==> config.mk <==
export PLATFORM = asap7
export DESIGN_NAME = cmd_boot_sequencer_flat
export DESIGN_NICKNAME = d
export VERILOG_FILES = /design/src/rtl/cmd_boot_sequencer_if.sv /design/src/rtl/cmd_boot_sequencer.sv /design/src/flat_wrapper.sv
export SDC_FILE = /design/constraint.sdc
export NUM_CORES = 1
export LEC_CHECK = 0
export CELL_PAD_IN_SITES_DETAIL_PLACEMENT = 0
export CELL_PAD_IN_SITES_GLOBAL_PLACEMENT = 1
export CORE_ASPECT_RATIO = 0.8
export CORE_MARGIN = 2.5
export CORE_UTILIZATION = 53
export CORNER = TC
export DETAILED_ROUTE_END_ITERATION = 10
export DONT_BUFFER_PORTS = 1
export PLACE_DENSITY = 0.89
export SLEW_MARGIN = 0
export SYNTH_ARGS = -nofsm -noshare
export SYNTH_HDL_FRONTEND = slang
export SYNTH_SLANG_ARGS = --single-unit
==> constraint.sdc <==
# times in ps, capacitances in fF
create_clock -name clk -period 588 [get_ports clk]
set_input_delay 117.6 -clock clk [delete_from_list [all_inputs] [get_ports clk]]
set_output_delay 117.6 -clock clk [all_outputs]
set_load 10 [all_outputs]
==> src/rtl/cmd_boot_sequencer_if.sv <==
// Command/response byte bus between the boot sequencer and the control FSM.
// The master drives command strobes and the slave returns response strobes.
interface cmd_boot_sequencer_if;
  logic [7:0] cmd_data;
  logic       cmd_valid;
  logic [7:0] rsp_data;
  logic       rsp_valid;

  modport master (
    output cmd_data,
    output cmd_valid,
    input  rsp_data,
    input  rsp_valid
  );

  modport slave (
    input  cmd_data,
    input  cmd_valid,
    output rsp_data,
    output rsp_valid
  );
endinterface

==> src/rtl/cmd_boot_sequencer.sv <==
// Replays the power-up configuration script into the control FSM command
// port, checks each ack, and retries failed steps after an "R" reset.
module cmd_boot_sequencer #(
  parameter int unsigned GAP_CYCLES  = 4,
  parameter int unsigned ACK_TIMEOUT = 1000,
  parameter int unsigned MAX_RETRY   = 3,
  parameter logic [9:0]  TRIG_V_CODE = 10'd512,
  parameter logic [6:0]  DATA_LEN    = 7'd125
) (
  input  logic                clk,
  input  logic                reset_n,
  input  logic                start,
  cmd_boot_sequencer_if.master bus,
  output logic                busy,
  output logic                done,
  output logic                error,
  output logic [2:0]          step,
  output logic [1:0]          retry_count
);

  localparam int GW = $clog2(GAP_CYCLES + 1);
  localparam int TW = $clog2(ACK_TIMEOUT);
  localparam logic [GW-1:0] GAP_LAST = GW'(GAP_CYCLES - 1);
  localparam logic [TW-1:0] TMO_LAST = TW'(ACK_TIMEOUT - 1);
  localparam logic [1:0]    RTY_MAX  = 2'(MAX_RETRY);

  typedef enum logic [2:0] {
    IDLE,
    SEND_OP,
    SEND_BIT,
    GAP,
    WAIT_ACK,
    SEND_RST,
    DONE,
    FAIL
  } state_e;

  state_e          state_q, state_d;
  state_e          nxt_q, nxt_d;
  logic [2:0]      step_q, step_d;
  logic [1:0]      retry_q, retry_d;
  logic [3:0]      bit_q, bit_d;
  logic [GW-1:0]   gap_q, gap_d;
  logic [TW-1:0]   tmr_q, tmr_d;

  logic [7:0]      op_byte;
  logic [15:0]     payload;
  logic            has_pay;
  logic [3:0]      bit_top;
  logic [1:0]      retry_inc;
  logic            rsp_ack;
  logic            rsp_err;

  always_comb begin
    op_byte = 8'h54;
    case (step_q)
      3'd0:    op_byte = 8'h65;
      3'd1:    op_byte = 8'h4f;
      3'd2:    op_byte = 8'h57;
      3'd3:    op_byte = 8'h43;
      3'd4:    op_byte = 8'h56;
      3'd5:    op_byte = 8'h4d;
      default: op_byte = 8'h54;
    endcase
  end

  assign has_pay   = (step_q == 3'd4) || (step_q == 3'd5);
  assign bit_top   = (step_q == 3'd4) ? 4'd9 : 4'd6;
  assign payload   = (step_q == 3'd4) ? {6'd0, TRIG_V_CODE}
                                      : {9'd0, DATA_LEN};
  assign retry_inc = retry_q + 2'd1;
  assign rsp_ack   = bus.rsp_valid && (bus.rsp_data == 8'h2a);
  assign rsp_err   = bus.rsp_valid && (bus.rsp_data == 8'h21);

  always_comb begin
    bus.cmd_valid = 1'b0;
    bus.cmd_data  = 8'h00;
    unique case (state_q)
      SEND_OP: begin
        bus.cmd_valid = 1'b1;
        bus.cmd_data  = op_byte;
      end
      SEND_BIT: begin
        bus.cmd_valid = 1'b1;
        bus.cmd_data  = payload[bit_q] ? 8'h31 : 8'h30;
      end
      SEND_RST: begin
        bus.cmd_valid = 1'b1;
        bus.cmd_data  = 8'h52;
      end
      default: ;
    endcase
  end

  assign busy        = !(state_q inside {IDLE, DONE, FAIL});
  assign done        = (state_q == DONE);
  assign error       = (state_q == FAIL);
  assign step        = step_q;
  assign retry_count = retry_q;

  always_comb begin
    state_d = state_q;
    nxt_d   = nxt_q;
    step_d  = step_q;
    retry_d = retry_q;
    bit_d   = bit_q;
    gap_d   = '0;
    tmr_d   = '0;
    unique case (state_q)
      IDLE, DONE, FAIL: begin
        if (start) begin
          state_d = SEND_OP;
          step_d  = 3'd0;
          retry_d = 2'd0;
        end
      end
      SEND_OP: begin
        bit_d = bit_top;
        if (has_pay) begin
          nxt_d   = SEND_BIT;
          state_d = GAP;
        end else if (step_q == 3'd6) begin
          nxt_d   = DONE;
          state_d = GAP;
        end else begin
          state_d = WAIT_ACK;
        end
      end
      SEND_BIT: begin
        if (bit_q == 4'd0) begin
          state_d = WAIT_ACK;
        end else begin
          bit_d   = bit_q - 4'd1;
          nxt_d   = SEND_BIT;
          state_d = GAP;
        end
      end
      GAP: begin
        if (gap_q == GAP_LAST) state_d = nxt_q;
        else gap_d = gap_q + 1'b1;
      end
      WAIT_ACK: begin
        tmr_d = (tmr_q == '1) ? tmr_q : tmr_q + 1'b1;
        // An ack on the timeout cycle still counts as success.
        if (rsp_ack) begin
          step_d  = step_q + 3'd1;
          retry_d = 2'd0;
          nxt_d   = SEND_OP;
          state_d = GAP;
        end else if (rsp_err || tmr_q == TMO_LAST) begin
          retry_d = retry_inc;
          state_d = (retry_inc == RTY_MAX) ? FAIL : SEND_RST;
        end
      end
      SEND_RST: begin
        nxt_d   = SEND_OP;
        state_d = GAP;
      end
      default: state_d = IDLE;
    endcase
  end

  always_ff @(posedge clk or negedge reset_n) begin
    if (!reset_n) begin
      state_q <= IDLE;
      nxt_q   <= IDLE;
      step_q  <= 3'd0;
      retry_q <= 2'd0;
      bit_q   <= 4'd0;
      gap_q   <= '0;
      tmr_q   <= '0;
    end else begin
      state_q <= state_d;
      nxt_q   <= nxt_d;
      step_q  <= step_d;
      retry_q <= retry_d;
      bit_q   <= bit_d;
      gap_q   <= gap_d;
      tmr_q   <= tmr_d;
    end
  end

endmodule

==> src/flat_wrapper.sv <==
// flat-port wrapper written by rule: the top's interface ports become plain ports
module cmd_boot_sequencer_flat 
#(
  parameter int unsigned GAP_CYCLES  = 4,
  parameter int unsigned ACK_TIMEOUT = 1000,
  parameter int unsigned MAX_RETRY   = 3,
  parameter logic [9:0]  TRIG_V_CODE = 10'd512,
  parameter logic [6:0]  DATA_LEN    = 7'd125
)
  (clk, reset_n, start, busy, done, error, step, retry_count, bus_cmd_data, bus_cmd_valid, bus_rsp_data, bus_rsp_valid);
  cmd_boot_sequencer_if bus_i ();
  input  logic clk;
  input  logic reset_n;
  input  logic start;
  output logic busy;
  output logic done;
  output logic error;
  output logic [2:0] step;
  output logic [1:0] retry_count;
  output wire logic [$bits(bus_i.cmd_data)-1:0] bus_cmd_data;
  output wire logic [$bits(bus_i.cmd_valid)-1:0] bus_cmd_valid;
  input wire logic [$bits(bus_i.rsp_data)-1:0] bus_rsp_data;
  input wire logic [$bits(bus_i.rsp_valid)-1:0] bus_rsp_valid;
  assign bus_cmd_data = bus_i.cmd_data;
  assign bus_cmd_valid = bus_i.cmd_valid;
  assign bus_i.rsp_data = bus_rsp_data;
  assign bus_i.rsp_valid = bus_rsp_valid;
  cmd_boot_sequencer #(.GAP_CYCLES(GAP_CYCLES), .ACK_TIMEOUT(ACK_TIMEOUT), .MAX_RETRY(MAX_RETRY), .TRIG_V_CODE(TRIG_V_CODE), .DATA_LEN(DATA_LEN)) u_core (.clk(clk), .reset_n(reset_n), .start(start), .bus(bus_i), .busy(busy), .done(done), .error(error), .step(step), .retry_count(retry_count));
endmodule
==> asap7_excerpts/config.mk <==
# Excerpt of asap7/config.mk
# A value set with ?= is a default, which the design's own settings replace.
export DONT_USE_CELLS          = *x1p*_ASAP7* *xp*_ASAP7*
export DONT_USE_CELLS          += SDF* ICG*
export PLACE_DENSITY ?= 0.60
export MIN_ROUTING_LAYER       ?= M2
export MIN_CLK_ROUTING_LAYER   ?= M4
export MAX_ROUTING_LAYER       ?= M7
==> asap7_excerpts/tech.lef <==
# Excerpt of asap7/lef/asap7_tech_1x_201209.lef
LAYER M1
  TYPE ROUTING ;
  DIRECTION VERTICAL ;
  PITCH 0.036 ;
  WIDTH 0.018 ;
END M1
LAYER M2
  TYPE ROUTING ;
  DIRECTION HORIZONTAL ;
  WIDTH 0.018 ;
  PITCH 0.045 0.036 ;
END M2
LAYER M3
  TYPE ROUTING ;
  DIRECTION VERTICAL ;
  PITCH 0.036 ;
  WIDTH 0.018 ;
END M3
LAYER M4
  TYPE ROUTING ;
  DIRECTION HORIZONTAL ;
  PITCH 0.048 ;
  WIDTH 0.024 ;
END M4
LAYER M5
  TYPE ROUTING ;
  DIRECTION VERTICAL ;
  PITCH 0.048 ;
  WIDTH 0.024 ;
END M5
LAYER M6
  TYPE ROUTING ;
  DIRECTION HORIZONTAL ;
  PITCH 0.064 ;
  WIDTH 0.032 ;
END M6
LAYER M7
  TYPE ROUTING ;
  DIRECTION VERTICAL ;
  PITCH 0.064 ;
  WIDTH 0.032 ;
  TYPE ROUTING ;
  DIRECTION VERTICAL ;
END M7
# Excerpt of asap7/lef/asap7sc7p5t_28_R_1x_220121a.lef
SITE asap7sc7p5t
  CLASS CORE ;
  SIZE 0.054 BY 0.270 ;
END asap7sc7p5t
==> asap7_excerpts/setRC.tcl <==
# Excerpt of asap7/setRC.tcl
# Resistance in kohm and capacitance in fF, per um of wire. Final timing uses extracted values instead.
set_layer_rc -layer M2 -resistance 4.62311E-02 -capacitance 1.84542E-01
set_layer_rc -layer M3 -resistance 3.63251E-02 -capacitance 1.53955E-01
set_layer_rc -layer M4 -resistance 2.03083E-02 -capacitance 1.89434E-01
set_layer_rc -layer M5 -resistance 1.93005E-02 -capacitance 1.71593E-01
set_layer_rc -layer M6 -resistance 1.18619E-02 -capacitance 1.76146E-01
set_layer_rc -layer M7 -resistance 1.25311E-02 -capacitance 1.47030E-01
set_wire_rc -signal -resistance 3.23151E-02 -capacitance 1.73323E-01
set_wire_rc -clock -resistance 5.13971E-02 -capacitance 1.44549E-01
==> asap7_excerpts/cells.lib <==
/* Excerpt of the cell library that the flow read, with its values unchanged. It holds, for a
   selection of cell families, the type with the most instances after synthesis of the first run.
   Some cells of the worst setup path after synthesis of the first run are included. Some of that
   path's arcs have their delay table, in full. All files have the units and conditions of the
   first. Other cells, attributes and tables are omitted. */
/* asap7/lib/NLDM/asap7sc7p5t_AO_RVT_TT_nldm_211120.lib.gz */
library (asap7sc7p5t_AO_RVT_TT_nldm_211120) {
  delay_model : table_lookup;
  capacitive_load_unit (1,ff);
  leakage_power_unit : "1pW";
  time_unit : "1ps";
  voltage_unit : "1V";
  nom_temperature : 25;
  nom_voltage : 0.7;
  operating_conditions (PVT_0P7V_25C) {
    process : 1;
    temperature : 25;
    voltage : 0.7;
  }
  cell (AO21x1_ASAP7_75t_R) {
    area : 0.08748;
    leakage_power () {
      value : 121.333;
    }
    pin (Y) {
      direction : output;
      function : "(A1 * A2) + (B)";
    }
    pin (A1) {
      direction : input;
      capacitance : 0.556025;
    }
    pin (A2) {
      direction : input;
      capacitance : 0.57002;
    }
    pin (B) {
      direction : input;
      capacitance : 0.570737;
    }
  }
}
/* asap7/lib/NLDM/asap7sc7p5t_INVBUF_RVT_TT_nldm_220122.lib.gz */
library (asap7sc7p5t_INVBUF_RVT_TT_nldm_211120) {
  cell (INVx1_ASAP7_75t_R) {
    area : 0.04374;
    leakage_power () {
      value : 51.1588;
    }
    pin (Y) {
      direction : output;
      function : "!A";
    }
    pin (A) {
      direction : input;
      capacitance : 0.619928;
    }
  }
}
/* asap7/lib/NLDM/asap7sc7p5t_SEQ_RVT_TT_nldm_220123.lib */
library (asap7sc7p5t_SEQ_RVT_TT_nldm_220123) {
  lu_table_template (delay_template_7x7) {
    variable_1 : input_net_transition;
    variable_2 : total_output_net_capacitance;
  }
  cell (DFFASRHQNx1_ASAP7_75t_R) {
    area : 0.37908;
    leakage_power () {
      value : 288.555;
    }
    pin (QN) {
      direction : output;
      function : "IQN";
      timing () {
        related_pin : "CLK";
        timing_sense : non_unate;
        timing_type : rising_edge;
        cell_rise (delay_template_7x7) {
          index_1 ("5, 10, 20, 40, 80, 160, 320");
          index_2 ("0.72, 1.44, 2.88, 5.76, 11.52, 23.04, 46.08");
          values ( \
            "51.286, 56.4726, 65.0016, 79.1087, 103.387, 149.391, 240.437", \
            "53.0107, 58.1956, 66.7304, 80.8384, 105.117, 151.12, 242.151", \
            "56.3661, 61.5683, 70.0939, 84.197, 108.496, 154.343, 245.679", \
            "61.9452, 67.1315, 75.668, 89.7751, 114.05, 160.054, 251.087", \
            "69.8395, 75.034, 83.5705, 97.6775, 121.97, 167.944, 259.157", \
            "80.5917, 85.7686, 94.3048, 108.414, 132.658, 178.637, 269.669", \
            "94.6007, 99.7828, 108.309, 122.414, 146.703, 192.672, 283.54" \
          );
        }
      }
    }
    pin (CLK) {
      direction : input;
      capacitance : 0.462899;
    }
    pin (D) {
      direction : input;
      capacitance : 0.561679;
    }
    pin (RESETN) {
      direction : input;
      capacitance : 0.73979;
    }
    pin (SETN) {
      direction : input;
      capacitance : 1.07945;
    }
    ff (IQN,IQNN) {
      clear : "!SETN";
      clocked_on : "CLK";
      next_state : "!D";
      preset : "!RESETN";
    }
  }
}
/* asap7/lib/NLDM/asap7sc7p5t_SIMPLE_RVT_TT_nldm_211120.lib.gz */
library (asap7sc7p5t_SIMPLE_RVT_TT_nldm_211120) {
  lu_table_template (delay_template_7x7_x1) {
    variable_1 : input_net_transition;
    variable_2 : total_output_net_capacitance;
  }
  cell (NAND2x1_ASAP7_75t_R) {
    area : 0.08748;
    leakage_power () {
      value : 91.2355;
    }
    pin (Y) {
      direction : output;
      function : "(!A) + (!B)";
    }
    pin (A) {
      direction : input;
      capacitance : 0.990183;
    }
    pin (B) {
      direction : input;
      capacitance : 0.990331;
    }
  }
  cell (OR4x1_ASAP7_75t_R) {
    area : 0.10206;
    pin (Y) {
      direction : output;
      function : "(A) + (B) + (C) + (D)";
      timing () {
        related_pin : "D";
        timing_sense : positive_unate;
        timing_type : combinational;
        cell_fall (delay_template_7x7_x1) {
          index_1 ("5, 10, 20, 40, 80, 160, 320");
          index_2 ("0.72, 1.44, 2.88, 5.76, 11.52, 23.04, 46.08");
          values ( \
            "36.674, 40.7448, 47.3437, 58.3922, 78.1093, 115.792, 190.54", \
            "37.6846, 41.7428, 48.3407, 59.393, 79.099, 116.809, 191.546", \
            "39.549, 43.6281, 50.2253, 61.2706, 80.98, 118.685, 193.412", \
            "42.9612, 47.0284, 53.5922, 64.6341, 84.3385, 122.039, 196.768", \
            "47.8582, 52.0525, 58.8766, 70.0989, 89.9795, 127.712, 202.461", \
            "54.7942, 59.236, 66.3184, 77.8726, 98.0583, 136.125, 210.858", \
            "65.7483, 70.5089, 78.165, 90.1969, 110.737, 148.931, 224.166" \
          );
        }
      }
    }
    pin (A) {
      direction : input;
      capacitance : 0.596175;
    }
    pin (B) {
      direction : input;
      capacitance : 0.551855;
    }
    pin (C) {
      direction : input;
      capacitance : 0.547777;
    }
    pin (D) {
      direction : input;
      capacitance : 0.567232;
    }
  }
}
== The excerpt's cells in the synthesized netlist of the first run ==
{| class="wikitable"
|+ Cells by type
! library cell !! count !! area of all instances (um2)
|-
| DFFASRHQNx1 || 28 || 10.614
|-
| INVx1 || 26 || 1.137
|-
| AO21x1 || 21 || 1.837
|-
| NAND2x1 || 15 || 1.312
|-
| OR4x1 || 2 || 0.204
|-
| other types (28) || 135 || 13.720
|-
| total || 227 || 28.825
|}

== Worst setup path after synthesis of the first run, arc by arc ==
No wires, ideal clock.

* Kind: reg-to-output
* Clock arrival at the launching flip-flop: 0.0 ps

{| class="wikitable"
|+ Arcs
! library cell !! pins !! edges !! input slew (ps) !! load capacitance (fF) !! cell delay (ps) !! output arrival (ps)
|-
| DFFASRHQNx1 || CLK -> QN || rise -> rise || 0.0 || 4.30 || 70.3 || 70.3
|-
| INVx2 || A -> Y || rise -> fall || 51.2 || 13.32 || 41.1 || 111.4
|-
| OR3x1 || B -> Y || fall -> fall || 52.8 || 4.21 || 52.2 || 163.5
|-
| OR4x1 || D -> Y || fall -> fall || 35.2 || 1.25 || 45.1 || 208.7
|-
| OAI21x1 || B -> Y || fall -> rise || 18.3 || 0.48 || 9.0 || 217.6
|-
| AO221x1 || B2 -> Y || rise -> rise || 15.4 || 10.00 || 64.1 || 281.7
|}

* Arrival: 281.7 ps
* Data required time: 470.4 ps
* Setup slack: 188.7 ps

==> impl_results.md, run 1 <==
- Max_slew headroom: 57.7%
- First-pass GRT wire length: 886 µm
- Slew of the pin with the lowest slew margin: 135 ps
- CP startpoint kind: flip-flop
- Antenna Cells: 0
- Clock Sinks: 28
- Area grow syn2layout: 6.47%
- Max Clk Rate: 2.03 GHz
- TritonCTS clock tree: built
- Pre-CTS WS: 164 ps
- Clk_skew: 7.71 ps
- Share of cells above drive strength 1: 20.3%
- Max cap viols: 0
- CTS Buf Count: 3
- Cells after Synth: 227
- H-Tree Depth: 1
- Power Density: 9370 nW/µm²
- Worst-path clk slew: 52 ps
- Clk buf depth: 2
- Post-synth top flop: DFFASRHQNx1
- Hold Buf Count CTS: 0
- Vias per cell: 7.14
- Grt ovf: 0
- Pwr Total: 288 µW
- Via Count: 2,086
- Endpoints failing hold: 0
- Worst min path class: input port to async pin
- Synth top cells by count: DFFASRHQNx1 (28), INVx1 (26), AO21x1 (21)
- Detailed placement HPWL: 436 µm
- Drt pass-1 iters: 3
- Psw: 157 µW
- Initial Utilization: 56.9%
- Worst EP arrival: 374 ps
- Rows: 23
- Largest fanout on the critical path: 9
- GP Congestion: 0.548
- WS Path Type: flip-flop to primary output
- Comb power frac: 62.0%
- Pins over their slew limit: 0
- Total Wirelength: 560 µm
- Vias in the first global route: 1,809
- Post-route minimum period: 492 ps
- DR WL/cell: 1.92 µm
- Post-synthesis cell area: 28.8 µm²
- Peak supply drop: 3950 µV
- Top-level I/O count: 29
- WP data required: 470 ps
- Post-CTS Setup Bufs: 0
- Clk Latency, worst-skew pair: 56 ps
- Drt first-iter violations: 99
- Post-route ant nets: 0
- Die height: 11.6 µm
- Flops & latches, synth: 28
- Cell taking the most area after synthesis: DFFASRHQNx1
- RSZ-0062 raised after global routing: no
- PortBufs: 0
- Number of library cell types mapped by synthesis: 33
- Min setup slack post-route: 95.9 ps
- Syn Area/Cell: 0.127 µm²
- GRT Total Usage: 4.33%
- Crit share post-route: 83.7%
- Setup crit end kind: primary output
- Async S/R FF share, synth: 100%
- Core Region: 50.6 µm²
- Yosys top cell area share: 36.8%
- Fin cells: 292
- Nets@finish: 259
- Die width: 13.2 µm
- Yosys Warn Count: 1
- Fin util: 60.6%
- Sequential share of power: 29.7%
- Top cells by area, synth: DFFASRHQNx1 (37%), AO21x1 (6.4%), NAND2x1 (4.6%)
- Root Buffer: BUFx2
- Largest net degree at the start of global routing: 29
- Die area: 154 µm²
- # setup viols final: 0
- Clk pwr share: 8.3%
- Pleak: 0.0209 µW
- Post-cts resize count: 0
- Status: complete, no violations
- Drt drc: 0
- Placed cell count: 288
- Setup TNS: 0 ps
- Sequential area share after synthesis: 36.8%
- Count leader, synth: DFFASRHQNx1
- Int Pwr: 131 µW
- Sw frac: 54.5%
==> flip-flops by register name, summed over array words and instances (netlist names) <==
name                count
u_core.retry_count      2
u_core.tmr_q           10
u_core.step             3
u_core.nxt_q            3
u_core.state_q          3
u_core.gap_q            3
u_core.bit_q            4
==> critical path, cell delays in order, from the launching register on <==
cell	delay [ps]
DFFASRHQNx1	96
INVx2	45
OR3x1	54
OR4x1	47
OAI21x1	9
AO221x1	66
==> layout make-up <==
type / instances / area, µm²
clock buffer: 3 / 0.219
clock inverter: 1 / 0.0729
fill: 289 / 19.9
inverter: 28 / 1.25
multi-input combinational: 157 / 15.9
sequential: 28 / 10.6
tap: 46 / 1.34
tie: 29 / 1.27
==> power groups by stage <==
stage               registers [µW]  logic (µW)  clock network [µW]
CTS                           85.4         179                24.4
detailed placement            87.2         179                   0
global placement              87.3         178                   0
global route                  87.8         186                26.0
floorplan                     70.3         188                   0
finish                        85.6         178                23.7
==> layer usage <==
metal | vias to the layer above | track usage (%) | wire length (µm) | part of all wire (%)
M7 | - | 0 | 0 | 0
M6 | 0 | 0 | 0 | 0
M5 | 0 | 1.68 | 32 | 5.7
M4 | 18 | 2.71 | 85 | 15
M3 | 158 | 6.97 | 227 | 41
M2 | 1126 | 10.0 | 214 | 38
M1 | 784 | - | - | -
==> final timing paths <==
| path | endpoint | cells after the start | start | slack [ps] |
|---|---|---|---|---|
| max in group asynchronous | u_core.tmr_q[9] | 0 | reset_n | 539 |
| hold reg to reg | u_core.nxt_q[2] | 1 | u_core.nxt_q[2] | 53 |
| setup / recovery | bus_cmd_data[0] | 5 | u_core.step[1] | 96 |
| hold / removal | u_core.tmr_q[2] | 0 | reset_n | 29 |
| min in group clk | u_core.nxt_q[2] | 1 | u_core.nxt_q[2] | 53 |
| setup reg to reg | u_core.nxt_q[2] | 5 | u_core.state_q[2] | 244 |
==> through the flow <==
| stage | hold slack [ps] | instance area (µm²) |
|---|---|---|
| floorplan | 54.8 | 30.0 |
| global placement | 56.9 | 30.4 |
| detailed placement | 57.2 | 30.4 |
| CTS | 28.2 | 30.7 |
| global route | 24.7 | 30.7 |
| finish | 28.9 | 30.7 |
==> placed cells by master (no fill, tap or decap), drive strengths merged <==
cell	n
AO22	2
AND2	13
XOR2	2
BUF	3
OA211	7
XNOR2	4
AO21	21
OR4	2
OR2	8
AO32	1
OR3	14
AND3	13
OAI21	8
NOR2	14
TIEHI	28
AOI21	4
AO221	3
OR5	5
AND4	3
OAI22	2
AOI211	2
OA22	1
OA21	11
TIELO	1
DFFASRHQN	28
NAND2	15
AND5	2
INV	29
==> cell families (layout without fill, tap and decap cells) <==
group / after synthesis / count (layout) / share of synthesized area [%]
AO/OA/AOI/OAI: 62 / 62 / 23.6
XOR/XNOR: 6 / 6 / 3.49
buffers and inverters: 40 / 32 / 7.64
flip-flops: 28 / 28 / 36.8
other: 2 / 29 / 0.303
AND/OR/NAND/NOR: 89 / 89 / 28.2
Power figures use the tool's default switching activity.
==> run 2: changes to the inputs <==
--- a/config.mk
+++ b/config.mk
@@ -9,11 +9,11 @@
 export CELL_PAD_IN_SITES_GLOBAL_PLACEMENT = 1
 export CORE_ASPECT_RATIO = 0.8
 export CORE_MARGIN = 2.5
-export CORE_UTILIZATION = 53
+export CORE_UTILIZATION = 45
 export CORNER = TC
 export DETAILED_ROUTE_END_ITERATION = 10
 export DONT_BUFFER_PORTS = 1
-export PLACE_DENSITY = 0.89
+export PLACE_DENSITY = 0.81
 export SLEW_MARGIN = 0
 export SYNTH_ARGS = -nofsm -noshare
 export SYNTH_HDL_FRONTEND = slang
==> constraint.sdc (replaced) <==
# times in ps, capacitances in fF
create_clock -name clk -period 410 [get_ports clk]
set_input_delay 82 -clock clk [delete_from_list [all_inputs] [get_ports clk]]
set_output_delay 82 -clock clk [all_outputs]
set_load 10 [all_outputs]
==> run 2 against run 1 <==
Hold slack improved by 10 ps. Largest cell class unchanged. Worst setup slack got worse by 82 ps. Critical path type unchanged. Clock skew shrank 1.2 ps. Critical path depth rose by 1. Routed wire length rose by 5.5%. Register-to-register slack lost 140 ps. Sequential share of layout area shrank 1.2 points. Global-route usage decreased by 0.078 points. Design area increased by 3.6%. Die area rose by 10%.
==> impl_results.md, run 2 (synthesis gave the netlist of run 1 again) <==
- Most frequent cells in the layout: DFFASRHQNx1 (28), TIEHIx1 (28), INVx1 (26)
- Die width: 13.9 µm (+5.3%)
- Initial Utilization: 47.9% (-9.0 points)
- Clk buf depth: 2 (unchanged)
- Root Buffer: BUFx2
- Post-route minimum period: 396 ps
- Vias in the first global route: 1,860 (+2.8%)
- Top Registers: u_core.tmr_q x10, u_core.bit_q x4
- Setup TNS: 0 ps (unchanged)
- Clock Sinks: 28 (unchanged)
- First-pass GRT wire length: 942 µm (+6.3%)
- Worst R2R Path Depth: 6 (+1)
- Top reg by flops: u_core.tmr_q
- Core Region: 60.1 µm² (+19%)
- Register area: 10.6 µm² (unchanged)
- Share of cells above drive strength 1: 23.8% (+3.5 points)
- H-Tree Depth: 1 (unchanged)
- Pleak: 0.0227 µW (+8.6%)
- Endpoints failing hold: 0 (unchanged)
- WS Path Type: flip-flop to primary output
- Largest net degree at the start of global routing: 29 (unchanged)
- FF-to-FF End: u_core.step[2]
- GP Congestion: 0.545 (-0.57%)
- Pins over their slew limit: 0 (unchanged)
- Post-route ant nets: 0 (unchanged)
- Via Count: 2,101 (+0.72%)
- Clk_skew: 6.48 ps (-1.23 ps)
- Largest fanout on the critical path: 5 (-4)
- Max_slew headroom: 59.7% (+2.0 points)
- CTS Buf Count: 3 (unchanged)
- Fillers: 348 (+20%)
- Top-level I/O count: 29 (unchanged)
- Nets@finish: 269 (+3.9%)
- WL M2: 247 µm (+15%)
- # setup viols final: 0 (unchanged)
- Reg2reg setup slack: 102 ps (-141 ps)
- Status: complete, no violations
- Drt pass-1 iters: 4 (+1)
- DR WL/cell: 1.93 µm (+0.71%)
- Slew of the pin with the lowest slew margin: 129 ps (-6.41 ps)
- Clk Latency, worst-skew pair: 54 ps (-2 ps)
- Die area: 170 µm² (+10%)
- Total Wirelength: 591 µm (+5.5%)
- RSZ-0062 raised after global routing: no
- Worst-path clk slew: 49 ps (-3 ps)
- Drt first-iter violations: 69 (-30%)
- Vias per cell: 6.87 (-3.9%)
- PortBufs: 0 (unchanged)
- Worst EP arrival: 314 ps (-60 ps)
- M3 wire length: 227 µm (unchanged)
- Grt ovf: 0 (unchanged)
- WL M4: 80 µm (-5.9%)
- Power Density: 13,500 nW/µm² (+45%)
- GRT Total Usage: 4.25% (-0.078 points)
- Die height: 12.2 µm (+4.8%)
- Antenna Cells: 0 (unchanged)
- Setup crit end kind: primary output
- Rows: 25 (+8.7%)
- Detailed placement HPWL: 460 µm (+5.5%)
- WP data required: 328 ps (-142 ps)
- Max layer used: M5
- Worst r2r src: u_core.state_q[0]
- TritonCTS clock tree: built
- Peak supply drop: 3600 µV (-8.9%)
- Max cap viols: 0 (unchanged)
- Drt drc: 0 (unchanged)
- Crit share post-route: 96.7%
- Max reg flops: 10 (unchanged)
- Max Clk Rate: 2.52 GHz
- Pwr Total: 431 µW (+50%)
- Area grow syn2layout: 10.3%
- Area of the multi-input gates: 15.9 µm² (about the same)
- Worst min path class: input port to async pin
- CP startpoint kind: flip-flop
[run 2: how the worst max path moves through the flow]
stage,from,end,slack [ps],depth (start not counted)
3_5_place_dp,u_core.step[1],bus_cmd_data[0],72,6
6_report,u_core.step[1],bus_cmd_data[0],14,6
3_3_place_gp,u_core.step[1],bus_cmd_data[0],73,6
4_1_cts,u_core.step[1],bus_cmd_data[0],4,6
5_1_grt,u_core.step[0],bus_cmd_data[4],2,5
2_1_floorplan,u_core.step[0],bus_cmd_data[0],46,5
[run 2: critical path, cell delays in order, from the launching register on]
cell and delay [ps]:
DFFASRHQNx1 75, INVx3 26, OR3x2 48, OR4x1 43, OAI21x1 9, AO221x1 27
BUFx3 30
[run 2: power by group]
group	internal, µW	switching (µW)
logic	102	179
clock network	15.8	24.3
registers	85.0	24.7
total	202	228
[run 2: through the flow]
step                hold slack [ps]  util, %  cells  cell area [µm²]  worst slack (ps)
finish                         39.1     52.9    306             31.8              13.6
global route                   42.8     52.9    306             31.8              2.22
CTS                            42.5     52.5    304             31.6              4.19
detailed placement             57.3     51.8    299             31.1              71.9
global placement               56.9     51.8    299             31.1              72.7
floorplan                      54.8        -    254             30.0              46.3
[run 2: routing by layer]
metal,vias to the layer above,global-route usage (%)
M1,805,-
M2,1171,10.4
M3,110,6.44
M4,15,2.58
M5,0,1.63
M6,0,0
M7,-,0
[run 2: cell type report]
cell class,instances,share of cell area [%]
Tie cell,29,3.99
Clock buffer,4,1.24
Inverter,28,3.99
Tap cell,50,4.59
Sequential cell,28,33.4
Timing Repair Buffer,10,2.71
Multi-Input combinational cell,157,50.1
[run 2: repair_timing]
| item | 4_1_cts | 5_1_grt |
|---|---|---|
| resized for setup | 0 | 2 |
| setup buffers | 0 | 2 |
| endpoints found under the setup margin | 0 | 1 |
| hold buffers | 1 | 0 |
| hold endpoints to repair | 28 | 0 |
==> run 3: changes to the inputs <==
--- a/config.mk
+++ b/config.mk
@@ -7,13 +7,13 @@
 export LEC_CHECK = 0
 export CELL_PAD_IN_SITES_DETAIL_PLACEMENT = 0
 export CELL_PAD_IN_SITES_GLOBAL_PLACEMENT = 1
-export CORE_ASPECT_RATIO = 0.8
 export CORE_MARGIN = 2.5
-export CORE_UTILIZATION = 45
+export CORE_UTILIZATION = 50
 export CORNER = TC
 export DETAILED_ROUTE_END_ITERATION = 10
 export DONT_BUFFER_PORTS = 1
-export PLACE_DENSITY = 0.81
+export PLACE_DENSITY = 0.85
+export SKIP_LAST_GASP = 1
 export SLEW_MARGIN = 0
 export SYNTH_ARGS = -nofsm -noshare
 export SYNTH_HDL_FRONTEND = slang
==> constraint.sdc (replaced) <==
# times in ps, capacitances in fF
create_clock -name clk -period 382 [get_ports clk]
set_input_delay 76.4 -clock clk [delete_from_list [all_inputs] [get_ports clk]]
set_output_delay 76.4 -clock clk [all_outputs]
set_load 10 [all_outputs]
==> run 3 against run 2 <==
Sequential share of layout area decreased by 0.24 points. Die area decreased by 6.5%. Global-route usage increased by 0.28 points. Cell count increased by 2.0%. Routed wire length increased by 1.4%. Clock power decreased by 8.7%. Via count increased by 2.6%. Clock skew decreased by 0.85 ps. First-iteration DRC count increased by 8.7%.
==> impl_results.md, run 3 (synthesis gave the netlist of run 1 again) <==
- Status: complete, no violations
- Drt first-iter violations: 75 (+8.7%)
- RSZ-0062 raised after global routing: no
- DR WL/cell: 1.92 µm (-0.60%)
- Drt pass-1 iters: 2 (-2)
- Rows: 27 (+8.0%)
- Share of cells above drive strength 1: 24.4% (+0.59 points)
- Power Density: 14,400 nW/µm² (+6.3%)
- Max_slew headroom: 61.7% (+2.0 points)
- Antenna Cells: 0 (unchanged)
- WS Path Type: flip-flop to primary output
- GP Congestion: 0.547 (+0.42%)
- Worst min path class: input port to async pin
- Clock Sinks: 28 (unchanged)
- Core Region: 54.7 µm² (-9.0%)
- Comb power frac: 66.3% (+1.1 points)
- Int Pwr: 214 µW (+5.7%)
- Worst EP arrival: 292 ps (-22 ps)
- Gr busiest metal: M2
- Area grow syn2layout: 11.1%
- Most frequent cells in the layout: DFFASRHQNx1 (28), TIEHIx1 (28), INVx1 (26)
- Max reg flops: 10 (unchanged)
- Drt drc: 0 (unchanged)
- Reg2reg setup slack: 60 ps (-42 ps)
- # setup viols final: 0 (unchanged)
- Post-route ant nets: 0 (unchanged)
- Fin util: 58.5% (+5.7 points)
- M3 Use GR: 8.34% (+1.9 points)
- First-pass GRT wire length: 961 µm (+2.0%)
- Pleak: 0.0229 µW (+0.95%)
- Via Count: 2,155 (+2.6%)
- Peak supply drop: 3410 µV (-5.3%)
- Psw: 247 µW (+8.3%)
- Die height: 12.6 µm (+3.6%)
- Setup crit end kind: primary output
- Vias in the first global route: 1,951 (+4.9%)
- Largest fanout on the critical path: 9 (+4)
- Pwr Total: 461 µW (+7.1%)
- Placed inst area: 31.4 µm² (+0.84%)
- Clk buf depth: 2 (unchanged)
- Crit-path max cell delay: 100 ps (+26 ps)
- Clk Latency, worst-skew pair: 54 ps (about the same)
- CTS Buf Count: 3 (unchanged)
- Crit share post-route: 96.5%
- Grt ovf: 0 (unchanged)
- Sequential share of power: 25.7% (+0.2 points)
- Worst-path clk slew: 50 ps (about the same)
- GRT Total Usage: 4.53% (+0.28 points)
- Largest net degree at the start of global routing: 29 (unchanged)
- Max cap viols: 0 (unchanged)
- H-Tree Depth: 1 (unchanged)
- GR Util M4: 2.60% (+0.025 points)
- Max Clk Rate: 2.71 GHz
- Setup TNS: 0 ps (unchanged)
- Worst R2R Path Depth: 7 (+1)
- Root Buffer: BUFx2
- Top reg by flops: u_core.tmr_q
- Die width: 12.6 µm (-9.7%)
- TritonCTS clock tree: built
- Slew of the pin with the lowest slew margin: 123 ps (-6.39 ps)
- Clk_skew: 5.63 ps (-0.852 ps)
- WP data required: 306 ps (-22 ps)
- Total Wirelength: 599 µm (+1.4%)
- Die area: 159 µm² (-6.5%)
- Nets@finish: 271 (+0.74%)
- Initial Utilization: 52.7% (+4.7 points)
- PortBufs: 0 (unchanged)
- M2 Usage GRT: 9.95% (-0.48 points)
- CP startpoint kind: flip-flop
- Endpoints failing hold: 0 (unchanged)
- Sw frac: 53.6% (+0.62 points)
- Clk pwr share: 8.0% (-1.3 points)
- Worst r2r src: u_core.state_q[0]
- Post-route minimum period: 369 ps
- Final instance area: 32.0 µm² (+0.73%)
- Pins over their slew limit: 0 (unchanged)
- Crit-path cells: NOR2x1 -> AND2x2 -> AO221x1 -> BUFx6f
- FF-to-FF End: u_core.step[2]
- Vias per cell: 6.91 (+0.60%)
- Detailed placement HPWL: 464 µm (+0.91%)
- Top Registers: u_core.tmr_q x10, u_core.bit_q x4
- Top-level I/O count: 29 (unchanged)
- Crit-path slowest cell: DFFASRHQNx1
## run 3: changes by cell type in the layout (fill, tap and decap cells not counted)
cell    delta
BUFx6f     +1
BUFx8      -1
INVx2      +1
BUFx3      +1
## run 3: worst max-delay path by stage
stage                           end  slack, ps  cells past startpoint               from
floorplan           bus_cmd_data[0]         24                      5     u_core.step[0]
global route        bus_cmd_data[0]        0.9                      6     u_core.step[1]
finish              bus_cmd_data[0]         13                      4  u_core.state_q[1]
CTS                 bus_cmd_data[0]         10                      5  u_core.state_q[0]
detailed placement  bus_cmd_data[0]         60                      6     u_core.step[0]
global placement    bus_cmd_data[0]         63                      6     u_core.step[0]
## run 3: repair_timing
| action | 4_1_cts | 5_1_grt |
|---|---|---|
| gates resized for setup | 0 | 1 |
| endpoints found under the hold margin | 28 | 0 |
| endpoints found under the setup margin | 2 | 1 |
| setup buffers | 2 | 1 |
| hold buffers | 1 | 0 |
## run 3: cell type report
class | instances | area (µm²)
clock inverters | 1 | 0.0729
clock buffers | 3 | 0.219
flip-flops and latches | 28 | 10.6
tie cells | 29 | 1.27
multi-input cells | 157 | 15.9
well taps | 54 | 1.57
fillers | 330 | 22.7
inverters | 28 | 1.25
repair buffers | 12 | 1.09
## run 3: per-layer routing
| metal | share of wire [%] | routed length (µm) |
|---|---|---|
| M2 | 37 | 220 |
| M3 | 45 | 270 |
| M4 | 14 | 86 |
| M5 | 3.5 | 21 |
| M6 | 0 | 0 |
| M7 | 0 | 0 |
## run 3: power groups by stage
stage	Clock, µW	Sequential (µW)	Combinational (µW)
CTS	37.5	119	304
floorplan	0	108	289
detailed placement	0	122	301
global placement	0	121	301
global route	40.1	121	319
finish	36.7	119	306
## run 3: per-stage QoR
step	worst slack [ps]	hold WS, ps	cells
after CTS	9.60	37.0	311
after global placement	62.7	56.1	304
after floorplan	23.9	54.8	254
after global routing	0.947	37.1	312
after detailed placement	60.5	56.0	304
final	13.2	35.4	312
## run 3: worst max-delay path: cells and delay by family, from the launching register on
kind,cells,cell delay [ps]
AND/OR/NAND/NOR,2,80
flip-flops,1,100
AO/OA/AOI/OAI,1,31
buffers and inverters,1,25
